<file path="config.mk">
export PLATFORM = ihp-sg13g2
export DESIGN_NAME = multicycle_control_fsm
export DESIGN_NICKNAME = d
export VERILOG_FILES = /design/src/rtl/multicycle_control_fsm.sv
export SDC_FILE = /design/constraint.sdc
export NUM_CORES = 1
export LEC_CHECK = 0
export ABC_CLOCK_PERIOD_IN_PS = 1400
export BUFFER_PORTS_ARGS = -buffer_cell sg13g2_buf_2
export CORE_MARGIN = 25
export CORE_UTILIZATION = 38
export DETAILED_ROUTE_END_ITERATION = 16
export PLACE_DENSITY = 0.72
export SYNTH_ARGS = -nofsm -noshare
export SYNTH_HDL_FRONTEND = slang
export SYNTH_SLANG_ARGS = --single-unit
</file>
<file path="constraint.sdc">
create_clock -name Clock -period 1.4 [get_ports Clock]
set_input_delay 0.28 -clock Clock [delete_from_list [all_inputs] [get_ports Clock]]
set_output_delay 0.28 -clock Clock [all_outputs]
set_load 0.03 [all_outputs]
</file>
<file path="src/rtl/multicycle_control_fsm.sv">
`default_nettype none
// ============================================================================
// Module      : multicycle_control_fsm
// Description : Multicycle main controller for the 16-bit CPU. Sequences
//               FETCH / DECODE / EXEC / MEM / WB, selects ALU operands and
//               the ALU-control mode, and owns every datapath write strobe.
//
// Parameters  : CNT_W        width of the retired-instruction counter
//
// Ports       : Clock        system clock, rising edge
//               ResetN       asynchronous active-low reset
//               Opcode[3:0]  IR[15:12], sampled into OpReg during DECODE
//               Zero         ALU zero flag (meaningful in EXEC)
//               MemReady     memory completes current access this cycle
//               ALUOp[1:0]   00 add, 01 sub, 10 R-format, 11 I-format
//               ALUSrcA      0 = PC, 1 = rs
//               ALUSrcB[1:0] 00 rt, 01 const 2, 10 sext imm, 11 sext imm<<1
//               PCSrc[1:0]   00 ALU result, 01 branch target, 10 jump target
//               PCWrite, IRWrite, MemRead, MemWrite, RegWrite  strobes
//               RegDst       1 = rd, 0 = rt
//               MemToReg     1 = memory data, 0 = ALU result
//               State[2:0]   current state (debug)
//               Illegal      sticky illegal-opcode flag
//               InstRetired  retired-instruction count (wraps)
//
// Build option: FSM_ILLEGAL_TRAP_EN
//               defined   : an illegal opcode parks the FSM in TRAP with the
//                           sticky Illegal flag set; only reset leaves TRAP.
//               undefined : an illegal opcode is a NOP that returns to FETCH
//                           without retiring; Illegal is tied low.
//
// Revision    : 1.0  initial release
// ============================================================================
module multicycle_control_fsm #(
    parameter int CNT_W = 16
) (
    input  logic             Clock,
    input  logic             ResetN,
    input  logic [3:0]       Opcode,
    input  logic             Zero,
    input  logic             MemReady,
    output logic [1:0]       ALUOp,
    output logic             ALUSrcA,
    output logic [1:0]       ALUSrcB,
    output logic [1:0]       PCSrc,
    output logic             PCWrite,
    output logic             IRWrite,
    output logic             MemRead,
    output logic             MemWrite,
    output logic             RegWrite,
    output logic             RegDst,
    output logic             MemToReg,
    output logic [2:0]       State,
    output logic             Illegal,
    output logic [CNT_W-1:0] InstRetired
);

    // ------------------------------------------------------------------
    // State encoding (values are visible on the State debug port)
    // ------------------------------------------------------------------
    typedef enum logic [2:0] {
        ST_FETCH  = 3'd0,
        ST_DECODE = 3'd1,
        ST_EXEC   = 3'd2,
        ST_MEM    = 3'd3,
        ST_WB     = 3'd4,
        ST_TRAP   = 3'd5
    } state_t;

    // ------------------------------------------------------------------
    // Opcode map
    // ------------------------------------------------------------------
    localparam logic [3:0] c_OP_R0   = 4'b0000;
    localparam logic [3:0] c_OP_R1   = 4'b0001;
    localparam logic [3:0] c_OP_R2   = 4'b0010;
    localparam logic [3:0] c_OP_BEQ  = 4'b0100;
    localparam logic [3:0] c_OP_BNE  = 4'b0101;
    localparam logic [3:0] c_OP_J    = 4'b1000;
    localparam logic [3:0] c_OP_ADDI = 4'b1001;
    localparam logic [3:0] c_OP_SUBI = 4'b1010;
    localparam logic [3:0] c_OP_SLTI = 4'b1011;
    localparam logic [3:0] c_OP_LW   = 4'b1100;
    localparam logic [3:0] c_OP_SW   = 4'b1101;

    function automatic logic f_is_legal(input logic [3:0] op);
        logic legal;
        case (op)
            c_OP_R0, c_OP_R1, c_OP_R2,
            c_OP_BEQ, c_OP_BNE, c_OP_J,
            c_OP_ADDI, c_OP_SUBI, c_OP_SLTI,
            c_OP_LW, c_OP_SW:  legal = 1'b1;
            default:           legal = 1'b0;
        endcase
        return legal;
    endfunction

    // ------------------------------------------------------------------
    // Registers
    // ------------------------------------------------------------------
    state_t           r_state;
    logic [3:0]       r_opreg;
    logic [CNT_W-1:0] r_inst_retired;

    // ------------------------------------------------------------------
    // Combinational next state / control
    // ------------------------------------------------------------------
    state_t     w_next_state;
    logic       w_retire;
    logic [1:0] w_alu_op;
    logic       w_alu_src_a;
    logic [1:0] w_alu_src_b;
    logic [1:0] w_pc_src;
    logic       w_pc_write;
    logic       w_ir_write;
    logic       w_mem_read;
    logic       w_mem_write;
    logic       w_reg_write;
    logic       w_reg_dst;
    logic       w_mem_to_reg;

    always_comb begin
        w_next_state = r_state;
        w_alu_op     = 2'b00;
        w_alu_src_a  = 1'b0;
        w_alu_src_b  = 2'b00;
        w_pc_src     = 2'b00;
        w_pc_write   = 1'b0;
        w_ir_write   = 1'b0;
        w_mem_read   = 1'b0;
        w_mem_write  = 1'b0;
        w_reg_write  = 1'b0;
        w_reg_dst    = 1'b0;
        w_mem_to_reg = 1'b0;

        case (r_state)
            ST_FETCH: begin
                // PC + 2 is computed every fetch cycle; it is only
                // committed once memory returns the instruction.
                w_mem_read  = 1'b1;
                w_alu_src_b = 2'b01;
                if (MemReady) begin
                    w_ir_write   = 1'b1;
                    w_pc_write   = 1'b1;
                    w_next_state = ST_DECODE;
                end
            end

            ST_DECODE: begin
                // Speculatively form the branch target PC + (imm << 1).
                w_alu_src_b = 2'b11;
                if (f_is_legal(Opcode)) begin
                    w_next_state = ST_EXEC;
                end else begin
`ifdef FSM_ILLEGAL_TRAP_EN
                    w_next_state = ST_TRAP;
`else
                    w_next_state = ST_FETCH;
`endif
                end
            end

            ST_EXEC: begin
                case (r_opreg)
                    c_OP_R0, c_OP_R1, c_OP_R2: begin
                        w_alu_src_a  = 1'b1;
                        w_alu_op     = 2'b10;
                        w_next_state = ST_WB;
                    end
                    c_OP_ADDI, c_OP_SUBI, c_OP_SLTI: begin
                        w_alu_src_a  = 1'b1;
                        w_alu_src_b  = 2'b10;
                        w_alu_op     = 2'b11;
                        w_next_state = ST_WB;
                    end
                    c_OP_LW, c_OP_SW: begin
                        w_alu_src_a  = 1'b1;
                        w_alu_src_b  = 2'b10;
                        w_next_state = ST_MEM;
                    end
                    c_OP_BEQ, c_OP_BNE: begin
                        // Compare rs - rt; the PC strobe follows Zero in the
                        // same cycle so the branch target reg is used directly.
                        w_alu_src_a  = 1'b1;
                        w_alu_op     = 2'b01;
                        w_pc_src     = 2'b01;
                        w_pc_write   = (r_opreg == c_OP_BEQ) ? Zero : ~Zero;
                        w_next_state = ST_FETCH;
                    end
                    c_OP_J: begin
                        w_pc_src     = 2'b10;
                        w_pc_write   = 1'b1;
                        w_next_state = ST_FETCH;
                    end
                    default: begin
                        w_next_state = ST_FETCH;
                    end
                endcase
            end

            ST_MEM: begin
                if (r_opreg == c_OP_LW) begin
                    w_mem_read = 1'b1;
                end else begin
                    w_mem_write = 1'b1;
                end
                if (MemReady) begin
                    w_next_state = (r_opreg == c_OP_LW) ? ST_WB : ST_FETCH;
                end
            end

            ST_WB: begin
                w_reg_write  = 1'b1;
                w_reg_dst    = (r_opreg == c_OP_R0) || (r_opreg == c_OP_R1) ||
                               (r_opreg == c_OP_R2);
                w_mem_to_reg = (r_opreg == c_OP_LW);
                w_next_state = ST_FETCH;
            end

            ST_TRAP: begin
`ifdef FSM_ILLEGAL_TRAP_EN
                w_next_state = ST_TRAP;
`else
                w_next_state = ST_FETCH;
`endif
            end

            default: begin
                w_next_state = ST_FETCH;
            end
        endcase
    end

    // An instruction retires when control returns to FETCH from any of the
    // execution states; the illegal-opcode NOP path leaves from DECODE.
    always_comb begin
        w_retire = 1'b0;
        if (w_next_state == ST_FETCH) begin
            w_retire = (r_state == ST_EXEC) || (r_state == ST_MEM) ||
                       (r_state == ST_WB);
        end
    end

    // ------------------------------------------------------------------
    // Sequential state
    // ------------------------------------------------------------------
    always_ff @(posedge Clock or negedge ResetN) begin
        if (!ResetN) begin
            r_state        <= ST_FETCH;
            r_opreg        <= 4'b0000;
            r_inst_retired <= '0;
        end else begin
            r_state <= w_next_state;
            if (r_state == ST_DECODE) begin
                r_opreg <= Opcode;
            end
            if (w_retire) begin
                r_inst_retired <= r_inst_retired + CNT_W'(1);
            end
        end
    end

`ifdef FSM_ILLEGAL_TRAP_EN
    logic r_illegal;

    always_ff @(posedge Clock or negedge ResetN) begin
        if (!ResetN) begin
            r_illegal <= 1'b0;
        end else if (w_next_state == ST_TRAP) begin
            r_illegal <= 1'b1;
        end
    end

    assign Illegal = r_illegal;
`else
    assign Illegal = 1'b0;
`endif

    // ------------------------------------------------------------------
    // Outputs. FETCH is the reset state and would otherwise drive MemRead
    // while ResetN is low, so every control output is gated by ResetN.
    // ------------------------------------------------------------------
    assign ALUOp       = ResetN ? w_alu_op     : 2'b00;
    assign ALUSrcA     = ResetN & w_alu_src_a;
    assign ALUSrcB     = ResetN ? w_alu_src_b  : 2'b00;
    assign PCSrc       = ResetN ? w_pc_src     : 2'b00;
    assign PCWrite     = ResetN & w_pc_write;
    assign IRWrite     = ResetN & w_ir_write;
    assign MemRead     = ResetN & w_mem_read;
    assign MemWrite    = ResetN & w_mem_write;
    assign RegWrite    = ResetN & w_reg_write;
    assign RegDst      = ResetN & w_reg_dst;
    assign MemToReg    = ResetN & w_mem_to_reg;
    assign State       = r_state;
    assign InstRetired = r_inst_retired;

endmodule
`default_nettype wire

</file>
Word-level counts from Yosys, hierarchy flattened --
Memory sizes are Yosys's and may differ from the RTL's. Index checks and enable logic that the tools add are counted.
Storage, ports and cells: bits in registers 23, bits in read-only memories 16, input bits 8, output and inout bits 34, logic and storage cells 73, memories kept 1
Memories:
- (name not given) | depth 16, width 1, rd ports 1, clocked after Yosys merged registers in 0, write ports 0, RTL line 87 | case (op)
Operators by class: add/sub/neg operators 1, eq/ne operators 14, multiplexer cells 31, bitwise gates (word level) 9, reduce and logical (&&, ||, !) cells 14
Operators with widths (count):
- equality test 4 bit, second input constant | 6
- adder 16 x 1 -> 16 bit, second input constant | 1
- two-way mux 2 bit | 7
- two-way mux 1 bit | 13
- case mux 2 bit (3 select lines) | 2
- case mux 3 bit (4 select lines) | 1
- OR reduction 10 bit | 1
- two-way mux 3 bit | 3
- bitwise AND 1 bit | 8
- equality test 4 x 3 -> 1 bit, second input constant | 2
- equality test 3 x 2 -> 1 bit, second input constant | 2
- logical NOT 3 bit | 2
- case mux 1 bit (2 select lines) | 3
- case mux 3 bit (2 select lines) | 1
- OR reduction 3 bit | 2
- OR reduction 6 bit | 1
- OR reduction 5 bit | 1
- equality test 4 x 1 -> 1 bit, second input constant | 1
- equality test 4 x 2 -> 1 bit, second input constant | 1
- logical NOT 4 bit | 1
- logical OR 1 bit | 4
- case mux 2 bit (2 select lines) | 1
- OR reduction 2 bit | 2
- equality test 3 x 1 -> 1 bit, second input constant | 1
- other kinds (2) | 2

Longest topological paths before layout --
Gate-level depths: netlist (run 1).
depth after elaboration 6, gate-level depth with buffers 7, gate-level depth less buffers 5

Least setup slack after synthesis (run 1) --
No wires, ideal clock.
path kind reg2out, start point reg r_state[1], in the netlist State[1], end point out PCWrite, arrival 1368 ps, setup slack -248 ps, stages on the path, launching flop included 7, path buffers 1, path through dfrbpq_1 -> buf_8 -> nor2b_2 -> nand2_1 -> nor3_1 -> nand3b_1 -> nand3b_1
Between the ends: cells in the longest elaborated chain, start to end 3
RTL lines:
- start: declaration | RTL line 100 | state_t r_state;
- start signal: assignment | RTL line 252 | r_state <= w_next_state;
- equality test 3 x 2 -> 1 bit or logical NOT 3 bit (tied branches) | RTL line 135 | case (r_state)
- case mux 1 bit (2 select lines) (*) | RTL line 135
- bitwise AND 1 bit (*) | RTL line 286 | assign PCWrite = ResetN & w_pc_write;
- end: declaration | RTL line 46 | output logic PCWrite,
Mark *: on every way between the ends. The rest lies on a longest branch, timed or not.

Worst setup path in the final report (run 1) --
start point reg r_state[0], in the netlist State[0], end point out ALUSrcB[1]
Between the ends: cells in the longest elaborated chain, start to end 3
RTL lines:
- equality test 3 x 2 -> 1 bit (tied with other cells) | RTL line 135
- case mux 2 bit (3 select lines) (*) | RTL line 135
- two-way mux 2 bit (*) | RTL line 284 | assign ALUSrcB = ResetN ? w_alu_src_b : 2'b00;
- end: declaration | RTL line 44 | output logic [1:0] ALUSrcB,
Marked as above.

==> impl_metrics.csv, run 1 <==
group,metric,value,unit
synthesis,synth-warning-count,1,
clock_tree,cts_tree,"done",
final_layout,stdcell_count,210,
global_route,top_usage_layer,"Metal2",
final_layout,antenna_cells,0,
detailed_routing,wl_metal3,2.528,mm
outcome,run_status,"finished clean",
clock_tree,clkLatencyLatePin,190,ps
sta,relSlewSlack,86.06,%
synthesis,synth.net_count,151,
synthesis,ys_types,31,
final_layout,num-nets-final,219,
worst_setup_path,cp_max_fo,7,
worst_setup_path,r2r-start,"State[1]$_DFF_PN0_",
worst_setup_path,critPathSlowestCell,"dfrbpq_1",
floorplan,dieArea,16860,um^2
detailed_routing,viasPerCell,5.629,
worst_setup_path,cp.arrival,1090,ps
floorplan,n_tap_cell,0,
worst_setup_path,cp_cell_sequence,"nor2b_2, nand2_2, buf_1, nor3_2, a21o_1, buf_2",
power,peakVddDrop,5383,uV
sta,setup_viol,0,
place,dp_hpwl,4.129,mm
final_layout,final_cell_mix,"41 x buf_2, 25 x buf_1, 18 x dfrbpq_1",
worst_setup_path,critPathLaunchType,"flip-flop",
floorplan,die_x,129.8,um
final_layout,layout_commonest_cell,"buf_2",
sta,drv_fanout,0,
worst_setup_path,cp.required,1120,ps
hold_path,hp-class,"input port to flip-flop",
place,placed_cell_area,2852,um^2
final_layout,finish.instance_area,3014,um^2
sta,fin_crit_sh,97.71,%
final_layout,final_layout_size_suffix_gt1_share,30.00,%
clock_tree,postCtsHoldBufs,0,
global_route,grt-ovfl-total,0,
global_route,track_usage,3.999,%
global_route,antenna_found_initial,0,
sta,finalSetupTns,0,ps
detailed_routing,vias,1182,
hold_path,hold_depth,2,
synthesis,synth.avg_cell_area,16.94,um^2
run,cap_viol_max_count,0,
sta,fmax,731.0,MHz
worst_setup_path,critPathKind,"flip-flop to output port",
floorplan,core_area,5988,um^2
sta,slew_viol_final,0,
worst_setup_path,worst_path_largest_cell_delay,260,ps
sta,period_needed,1368,ps
detailed_routing,wl_per_cell,24.94,um
clock_tree,clk_path_buf_depth,2,
detailed_routing,metal2_length,2.574,mm
global_route,grtUsagemetal3,7.047,%
synthesis,synthesis.area,2422,um^2
hold_path,whs_endpoint,"r_opreg[0]$_DFFE_PN0P_",
place,numPortBuffers,40,
worst_setup_path,r2r_end,"InstRetired[6]$_DFFE_PN0P_",
global_route,use_metal4,0,%
floorplan,start_util,40.45,%
floorplan,ios,42,
clock_tree,h-tree-depth,2,
global_route,metal2_usage,9.153,%
sta,whs,286.6,ps
sta,hold_viol,0,
detailed_routing,postRouteAntennaNets,0,
global_route,grt_pass1_vias,1162,
final_layout,area_growth,24.42,%
place,post-place-cells,196,
clock_tree,numCtsBuffers,5,
clock_tree,clk_pin_slew,40,ps
power,power_density,839.7,nW/um^2
global_route,grt_pass1_wl,7.668,mm
sta,rsz0062_at_grt,"true",
floorplan,rows,20,
detailed_routing,route.detailed.drc,0,
worst_setup_path,critPathCaptureType,"output port",
clock_tree,cts.sinks,23,
global_route,grt_max_degree,9,
synthesis,synth_seq_area_share,46.52,%
sta,tightest_slew,349.6,ps
final_layout,fin_util,50.33,%
clock_tree,cts_root_buf,"buf_4",
detailed_routing,route.metal4.wl,135,um
synthesis,ys_seq_elements,23,
detailed_routing,first_pass_iters,4,
synthesis,syn-instance-count,143,
power,leakagePower,200.1,nW
detailed_routing,wl,5.238,mm
floorplan,die_h,129.8,um
worst_setup_path,reg2regPathDepth,7,
place,gp_congestion,0.5265,
worst_setup_path,r2r_slack,100,ps
sta,final.setup_skew,3.525,ps
hold_path,hold_start,"Opcode[0]",
detailed_routing,first_iter_violations,62,
cells by family (layout without fill, tap and decap cells):
logic type,count (synthesis),count (layout),share of synthesized area [%]
AND/OR/NAND/NOR,74,74,30.04
flip-flops,23,23,46.52
buffers and inverters,12,79,4.644
AO/OA/AOI/OAI,12,12,5.166
multiplexers,5,5,3.745
other,1,1,0.2996
XOR/XNOR,16,16,9.588
per-layer routing:
metal   part of all wire (%)  vias to the layer above
Metal4                   2.6                        0
Metal2                    49                      513
Metal5                     0                        -
Metal1                     -                      644
Metal3                    48                       25
power breakdown:
group	total [mW]	internal, mW	switching [mW]
clock	0.264	0.133	0.130
sequential	1.30	1.14	0.156
combinational	0.972	0.410	0.562
total	2.53	1.68	0.849
layout make-up:
type,count,area (um^2)
fillers,358,2974
multi-input cells,107,1201
flip-flops and latches,23,1136
repair buffers,66,553.4
clock buffers,5,72.58
inverters,7,38.10
tie cells,1,7.258
clock inverters,1,5.443
cell usage after synthesis:
library cell / n / area share (%)
or2_1: 2 / 0.75
a221oi_1: 1 / 0.60
nor3_2: 2 / 1.3
nand2_2: 1 / 0.45
o21ai_1: 3 / 1.1
inv_1: 7 / 1.6
and3_1: 2 / 1.0
buf_4: 3 / 1.8
nor2b_2: 1 / 0.52
mux2_1: 5 / 3.7
nand2b_2: 1 / 0.60
nor2_1: 9 / 2.7
nand3_1: 7 / 2.6
and2_1: 4 / 1.5
nand4_1: 7 / 3.1
buf_8: 1 / 0.97
nand3b_1: 4 / 2.1
nand2_1: 12 / 3.6
nor4_1: 2 / 0.90
xnor2_1: 16 / 9.6
a22oi_1: 2 / 0.90
nor4_2: 2 / 1.8
nand2b_1: 8 / 3.0
dfrbpq_1: 23 / 47
nor2b_1: 4 / 1.5
a21o_1: 2 / 1.0
and4_1: 1 / 0.60
nor3_1: 5 / 1.9
tielo: 1 / 0.30
a21oi_1: 4 / 1.5
buf_1: 1 / 0.30
worst max path at each step:
stage | start | endpoint | slack (ps) | cells after the start
2_1_floorplan | State[1]$_DFF_PN0_ | PCWrite | 5 | 6
3_3_place_gp | State[1]$_DFF_PN0_ | InstRetired[6]$_DFFE_PN0P_ | 120 | 6
3_5_place_dp | MemReady | InstRetired[6]$_DFFE_PN0P_ | 100 | 7
4_1_cts | r_opreg[0]$_DFFE_PN0P_ | MemRead | 9 | 6
5_1_grt | State[0]$_DFF_PN0_ | PCWrite | -60 | 6
6_report | State[0]$_DFF_PN0_ | ALUSrcB[1] | 30 | 6
metrics by stage:
stage | power [mW] | setup slack (ps)
floorplan | 1.938 | 4.977
global placement | 2.215 | 120.2
detailed placement | 2.219 | 95.19
CTS | 2.495 | 9.465
global route | 2.682 | -58.82
finish | 2.531 | 31.99
what timing repair did:
| item | 4_1_cts | 5_1_grt |
|---|---|---|
| endpoints found under the setup margin | 4 | 18 |
| resized for setup | 1 | 8 |
| pin swaps | 0 | 3 |
| setup buffers | 1 | 7 |
critical path, delay by kind of cell, from the launching register on:
family	cells	cell delay, ps
flip-flops	1	260
buffers and inverters	2	210
AND/OR/NAND/NOR	3	320
AO/OA/AOI/OAI	1	100
sequential cells by signal, summed over array words and instances, names as in the netlist:
signal,flops
State,3
InstRetired,16
r_opreg,4
No activity file was read; power rests on OpenSTA's default activity.
==> run 2, diff against run 1 <==
RECOVER_POWER = 25   (was unset)
==> run 2 against run 1 <==
Effect of this change:
- sequential share of layout area about the same
- power about the same
- setup slack better by 3.3 ps
- non-clock buffer count unchanged
- global-route usage unchanged
- critical endpoint unchanged
==> impl_metrics.csv, run 2 (synthesis results as in run 1) <==
group,metric,value,unit
power,peakVddDrop,5382,uV
sta,fin_crit_sh,97.48,%
floorplan,die_h,129.8,um
sta,relSlewSlack,86.06,%
worst_setup_path,critPathSlowestCell,"dfrbpq_1",
final_layout,final_cell_mix,"39 x buf_2, 27 x buf_1, 18 x dfrbpq_1",
sta,rsz0062_at_grt,"true",
final_layout,area_growth,24.27,%
sta,fmax,732.7,MHz
final_layout,largest_register_ffs,16,
power,p_sw,0.8503,mW
clock_tree,h-tree-depth,2,
power,leakagePower,200.0,nW
final_layout,final_layout_size_suffix_gt1_share,29.05,%
worst_setup_path,critPathCaptureType,"output port",
worst_setup_path,worst_path_largest_cell_delay,260,ps
power,power.share.switching,33.58,%
worst_setup_path,critPathLaunchType,"flip-flop",
worst_setup_path,startpoint,"State[0]$_DFF_PN0_",
detailed_routing,postRouteAntennaNets,0,
worst_setup_path,r2r_end,"InstRetired[6]$_DFFE_PN0P_",
clock_tree,cts_root_buf,"buf_4",
global_route,antenna_found_initial,0,
floorplan,die_x,129.8,um
run,cap_viol_max_count,0,
worst_setup_path,reg2regPathDepth,7,
place,gp_congestion,0.5265,
worst_setup_path,cp_max_fo,7,
detailed_routing,first_iter_violations,60,
global_route,track_usage,3.999,%
clock_tree,clk_path_buf_depth,2,
global_route,grt_max_degree,9,
final_layout,num-nets-final,219,
final_layout,layout_commonest_cell,"buf_2",
clock_tree,clkLatencyLatePin,190,ps
worst_setup_path,cp.arrival,1080,ps
detailed_routing,wl_metal3,2.524,mm
sta,drv_fanout,0,
detailed_routing,viasPerCell,5.605,
worst_setup_path,r2r-start,"State[1]$_DFF_PN0_",
place,dp_hpwl,4.129,mm
worst_setup_path,worstSetupEndpoint,"ALUSrcB[1]",
sta,finalSetupTns,0,ps
floorplan,dieArea,16860,um^2
floorplan,start_util,40.45,%
sta,hold_viol,0,
power,pwr-share-comb,38.4,%
power,pwr-share-seq,51.2,%
clock_tree,cts_tree,"done",
clock_tree,numCtsBuffers,5,
sta,tightest_slew,349.6,ps
sta,slew_viol_final,0,
hold_path,hold_depth,2,
clock_tree,postCtsHoldBufs,0,
worst_setup_path,cp_cell_sequence,"nor2b_2, nand2_2, buf_1, nor3_2, a21o_1, buf_2",
final_layout,stdcell_count,210,
floorplan,n_tap_cell,0,
detailed_routing,metal2_length,2.592,mm
sta,final.setup_skew,3.525,ps
worst_setup_path,cp.required,1120,ps
global_route,grt_pass1_wl,7.668,mm
detailed_routing,route.metal4.wl,122,um
floorplan,core_area,5988,um^2
power,power_density,841.1,nW/um^2
worst_setup_path,critPathKind,"flip-flop to output port",
floorplan,rows,20,
floorplan,ios,42,
detailed_routing,route.detailed.drc,0,
place,numPortBuffers,40,
detailed_routing,wl,5.239,mm
detailed_routing,wl_per_cell,24.95,um
global_route,grt-ovfl-total,0,
sta,period_needed,1365,ps
worst_setup_path,r2r_slack,100,ps
power,internal_power,1.681,mW
final_layout,antenna_cells,0,
power,p_clk_share,10.4,%
clock_tree,cts.sinks,23,
place,post-place-cells,196,
sta,setup_viol,0,
global_route,grt_pass1_vias,1162,
outcome,run_status,"finished clean",
hold_path,hp-class,"input port to flip-flop",
detailed_routing,first_pass_iters,4,
detailed_routing,vias,1177,
clock_tree,clk_pin_slew,40,ps
-- run 2: how the worst min path moves through the flow --
stage	start	slack [ps]	end
2_1_floorplan	r_opreg[2]$_DFFE_PN0P_	330	r_opreg[2]$_DFFE_PN0P_
3_3_place_gp	InstRetired[15]$_DFFE_PN0P_	280	InstRetired[15]$_DFFE_PN0P_
3_5_place_dp	InstRetired[15]$_DFFE_PN0P_	280	InstRetired[15]$_DFFE_PN0P_
4_1_cts	Opcode[0]	280	r_opreg[0]$_DFFE_PN0P_
5_1_grt	Opcode[0]	280	r_opreg[0]$_DFFE_PN0P_
6_report	Opcode[0]	290	r_opreg[0]$_DFFE_PN0P_
-- run 2: worst max-delay path, delay by kind of cell, from the launching register on --
family	cells	cell delay, ps
AOI/OAI and AO/OA	1	100
and+or+nand+nor	3	320
buffers and inverters	2	210
DFF	1	260
-- run 2: timing repair --
action / in CTS / in global routing
pin swaps: 0 / 3
setup endpoints to repair: 4 / 18
setup buffers: 1 / 7
resized for setup: 1 / 8
-- run 2: metrics by stage --
step           hold slack, ps  setup slack [ps]  cell area [um^2]  utilization, %  power (mW)
2_1_floorplan           331.5             4.977              2433               -       1.938
3_3_place_gp            278.8             120.2              2852           47.64       2.215
3_5_place_dp            283.0             95.19              2852           47.64       2.219
4_1_cts                 278.9             9.465              2939           49.09       2.495
5_1_grt                 276.0            -58.82              3010           50.27       2.681
6_report                286.7             35.27              3010           50.27       2.532
-- run 2: routing by layer --
layer / track usage [%] / vias to the layer above / share of wire [%]
Metal1: - / 646 / -
Metal2: 9.153 / 510 / 49
Metal3: 7.047 / 21 / 48
Metal4: 0 / 0 / 2.3
Metal5: 0 / - / 0
-- run 2: cell type report --
class | count | area (um^2)
Tie cell | 1 | 7.258
Inverter | 7 | 38.10
Timing Repair Buffer | 66 | 549.8
Fill cell | 360 | 2977
Clock buffer | 5 | 72.58
Sequential cell | 23 | 1136
Clock inverter | 1 | 5.443
Multi-Input combinational cell | 107 | 1201
-- run 2: power groups by stage --
stage / sequential, mW / clock (mW) / combinational [mW]
3_5_place_dp: 1.29 / 0 / 0.932
4_1_cts: 1.28 / 0.272 / 0.943
2_1_floorplan: 1.33 / 0 / 0.604
3_3_place_gp: 1.29 / 0 / 0.925
5_1_grt: 1.32 / 0.295 / 1.06
6_report: 1.30 / 0.264 / 0.972
==> run 3, diff against run 2 <==
GPL_TIMING_DRIVEN = 0   (was unset)
==> run 3 against run 2 <==
Effect of this change:
- design area rose by 4.1%
- hold slack improved by 2.1 ps
- die area unchanged
- critical endpoint is now PCWrite
- setup slack lost 23 ps
- power up 3.4%
==> impl_metrics.csv, run 3 (synthesis results as in run 1) <==
group,metric,value,unit
outcome,run_status,"finished clean",
global_route,antenna_found_initial,0,
sta,finalWorstSetupSlack,12.68,ps
global_route,grt_max_degree,9,
global_route,grt-ovfl-total,0,
floorplan,die_x,129.8,um
clock_tree,clk_path_buf_depth,2,
detailed_routing,route.detailed.drc,0,
floorplan,die_h,129.8,um
sta,slew_viol_final,0,
worst_setup_path,cp_max_fo,7,
worst_setup_path,cpLargestDelayFamily,"simple AND/OR/NAND/NOR gates",
sta,drv_fanout,0,
final_layout,largest_register_ffs,16,
run,cap_viol_max_count,0,
final_layout,layout_commonest_cell,"buf_2",
detailed_routing,first_iter_violations,77,
power,peakVddDrop,9615,uV
worst_setup_path,critPathKind,"flip-flop to output port",
worst_setup_path,critPathSlowestCell,"dfrbpq_2",
sta,fin_crit_sh,99.09,%
global_route,track_usage,4.185,%
worst_setup_path,path_buf_inv,2,
final_layout,final_layout_size_suffix_gt1_share,34.45,%
sta,tightest_slew,264.6,ps
detailed_routing,postRouteAntennaNets,0,
global_route,grt_pass1_vias,1230,
place,gp_congestion,0.5266,
floorplan,dieArea,16860,um^2
clock_tree,cts_tree,"done",
clock_tree,clkLatencyLatePin,190,ps
detailed_routing,wl_per_cell,25.54,um
power,power_density,835.8,nW/um^2
sta,fmax,720.8,MHz
floorplan,n_tap_cell,0,
final_layout,final_cell_mix,"38 x buf_2, 18 x buf_1, 16 x dfrbpq_1, 16 x xnor2_1",
power,leakagePower,195.8,nW
clock_tree,h-tree-depth,2,
worst_setup_path,cp_common_cell,"nand3b_1",
detailed_routing,first_pass_iters,4,
worst_setup_path,cp.required,1120,ps
worst_setup_path,critPathLaunchType,"flip-flop",
floorplan,rows,20,
worst_setup_path,worst_path_largest_cell_delay,210,ps
place,numPortBuffers,40,
detailed_routing,vias,1230,
final_layout,antenna_cells,0,
worst_setup_path,critPathCaptureType,"output port",
sta,rsz0062_at_grt,"true",
final_layout,num-nets-final,218,
clock_tree,clk_pin_slew,40,ps
place,place_ws,-379.8,ps
floorplan,start_util,40.45,%
floorplan,core_area,5988,um^2
global_route,grt_pass1_wl,8.071,mm
power,total_power,2.619,mW
worst_setup_path,cp_cell_sequence,"buf_8, nor2b_2, nand2_2, nor3_2, nand3b_1, nand3b_1, buf_2",
worst_setup_path,r2r_slack,110,ps
final_layout,area_growth,29.36,%
sta,hold_viol,0,
detailed_routing,wl,5.337,mm
sta,setup_viol,0,
clock_tree,cts.sinks,23,
clock_tree,postCtsHoldBufs,0,
floorplan,ios,42,
clock_tree,numCtsBuffers,5,
sta,period_needed,1387,ps
final_layout,fin_util,52.33,%
hold_path,hp-class,"input port to flip-flop",
sta,final.setup_skew,4.235,ps
place,dp_hpwl,4.101,mm
detailed_routing,viasPerCell,5.885,
worst_setup_path,cp.arrival,1110,ps
sta,relSlewSlack,89.45,%
clock_tree,cts_root_buf,"buf_4",
## run 3: cell types whose count changed in the layout (fill, tap and decap cells not counted), moves of 2 or more
cell      before  now
buf_1         27   18
buf_4          5   10
buf_8          0    3
dfrbpq_1      18   16
dfrbpq_2       5    7
## run 3: where the power goes
| group | switching (mW) | internal (mW) | total [mW] |
|---|---|---|---|
| Combinational | 0.575 | 0.481 | 1.06 |
| Clock | 0.136 | 0.134 | 0.270 |
| Sequential | 0.151 | 1.14 | 1.29 |
| Total | 0.862 | 1.76 | 2.62 |
## run 3: cell type report
cell class,count,area (um^2)
fillers,357,2854
multi-input cells,107,1207
flip-flops and latches,23,1139
repair buffers,62,627.8
clock buffers,5,72.58
inverters,7,38.10
plain buffers,3,36.29
tie cells,1,7.258
clock inverters,1,5.443
## run 3: metal layers
metal   vias up  wire [um]  GRT usage [%]
Metal1      637          -              -
Metal2      572       2622          9.153
Metal3       21       2620          7.705
Metal4        0         94              0
Metal5        -          0              0
## run 3: worst paths after layout
kind / cells after the start / from / endpoint
max reg2reg: 9 / State[1]$_DFF_PN0_ / InstRetired[6]$_DFFE_PN0P_
max: 7 / State[1]$_DFF_PN0_ / PCWrite
min reg2reg: 1 / InstRetired[2]$_DFFE_PN0P_ / InstRetired[2]$_DFFE_PN0P_
max in group asynchronous: 2 / ResetN / InstRetired[11]$_DFFE_PN0P_
min in group asynchronous: 1 / ResetN / InstRetired[6]$_DFFE_PN0P_
min: 2 / Opcode[0] / r_opreg[0]$_DFFE_PN0P_
## run 3: repair_timing
action | in CTS | in global routing
setup buffers | 9 | 7
pin swaps | 3 | 8
hold endpoints to repair | 0 | 0
endpoints found under the setup margin | 23 | 22
gates resized for setup | 12 | 15
## run 3: stage by stage
| step | std cells | hold slack (ps) | cell area, um^2 | setup TNS (ps) |
|---|---|---|---|---|
| 3_3_place_gp | 183 | 275.2 | 2796 | -1496 |
| 5_1_grt | 209 | 273.4 | 3133 | -188.2 |
| 6_report | 209 | 288.8 | 3133 | 0 |
| 3_5_place_dp | 191 | 283.7 | 2854 | -3794 |
| 2_1_floorplan | 143 | 331.5 | 2433 | 0 |
| 4_1_cts | 204 | 275.1 | 3021 | 0 |
## run 3: worst register-to-register path, delay by kind of cell (launching register included)
kind,cells,stage delay (ps)
compound gates,1,80
xor+xnor,1,110
buf+inv,4,420
flops,1,210
simple gates,3,360
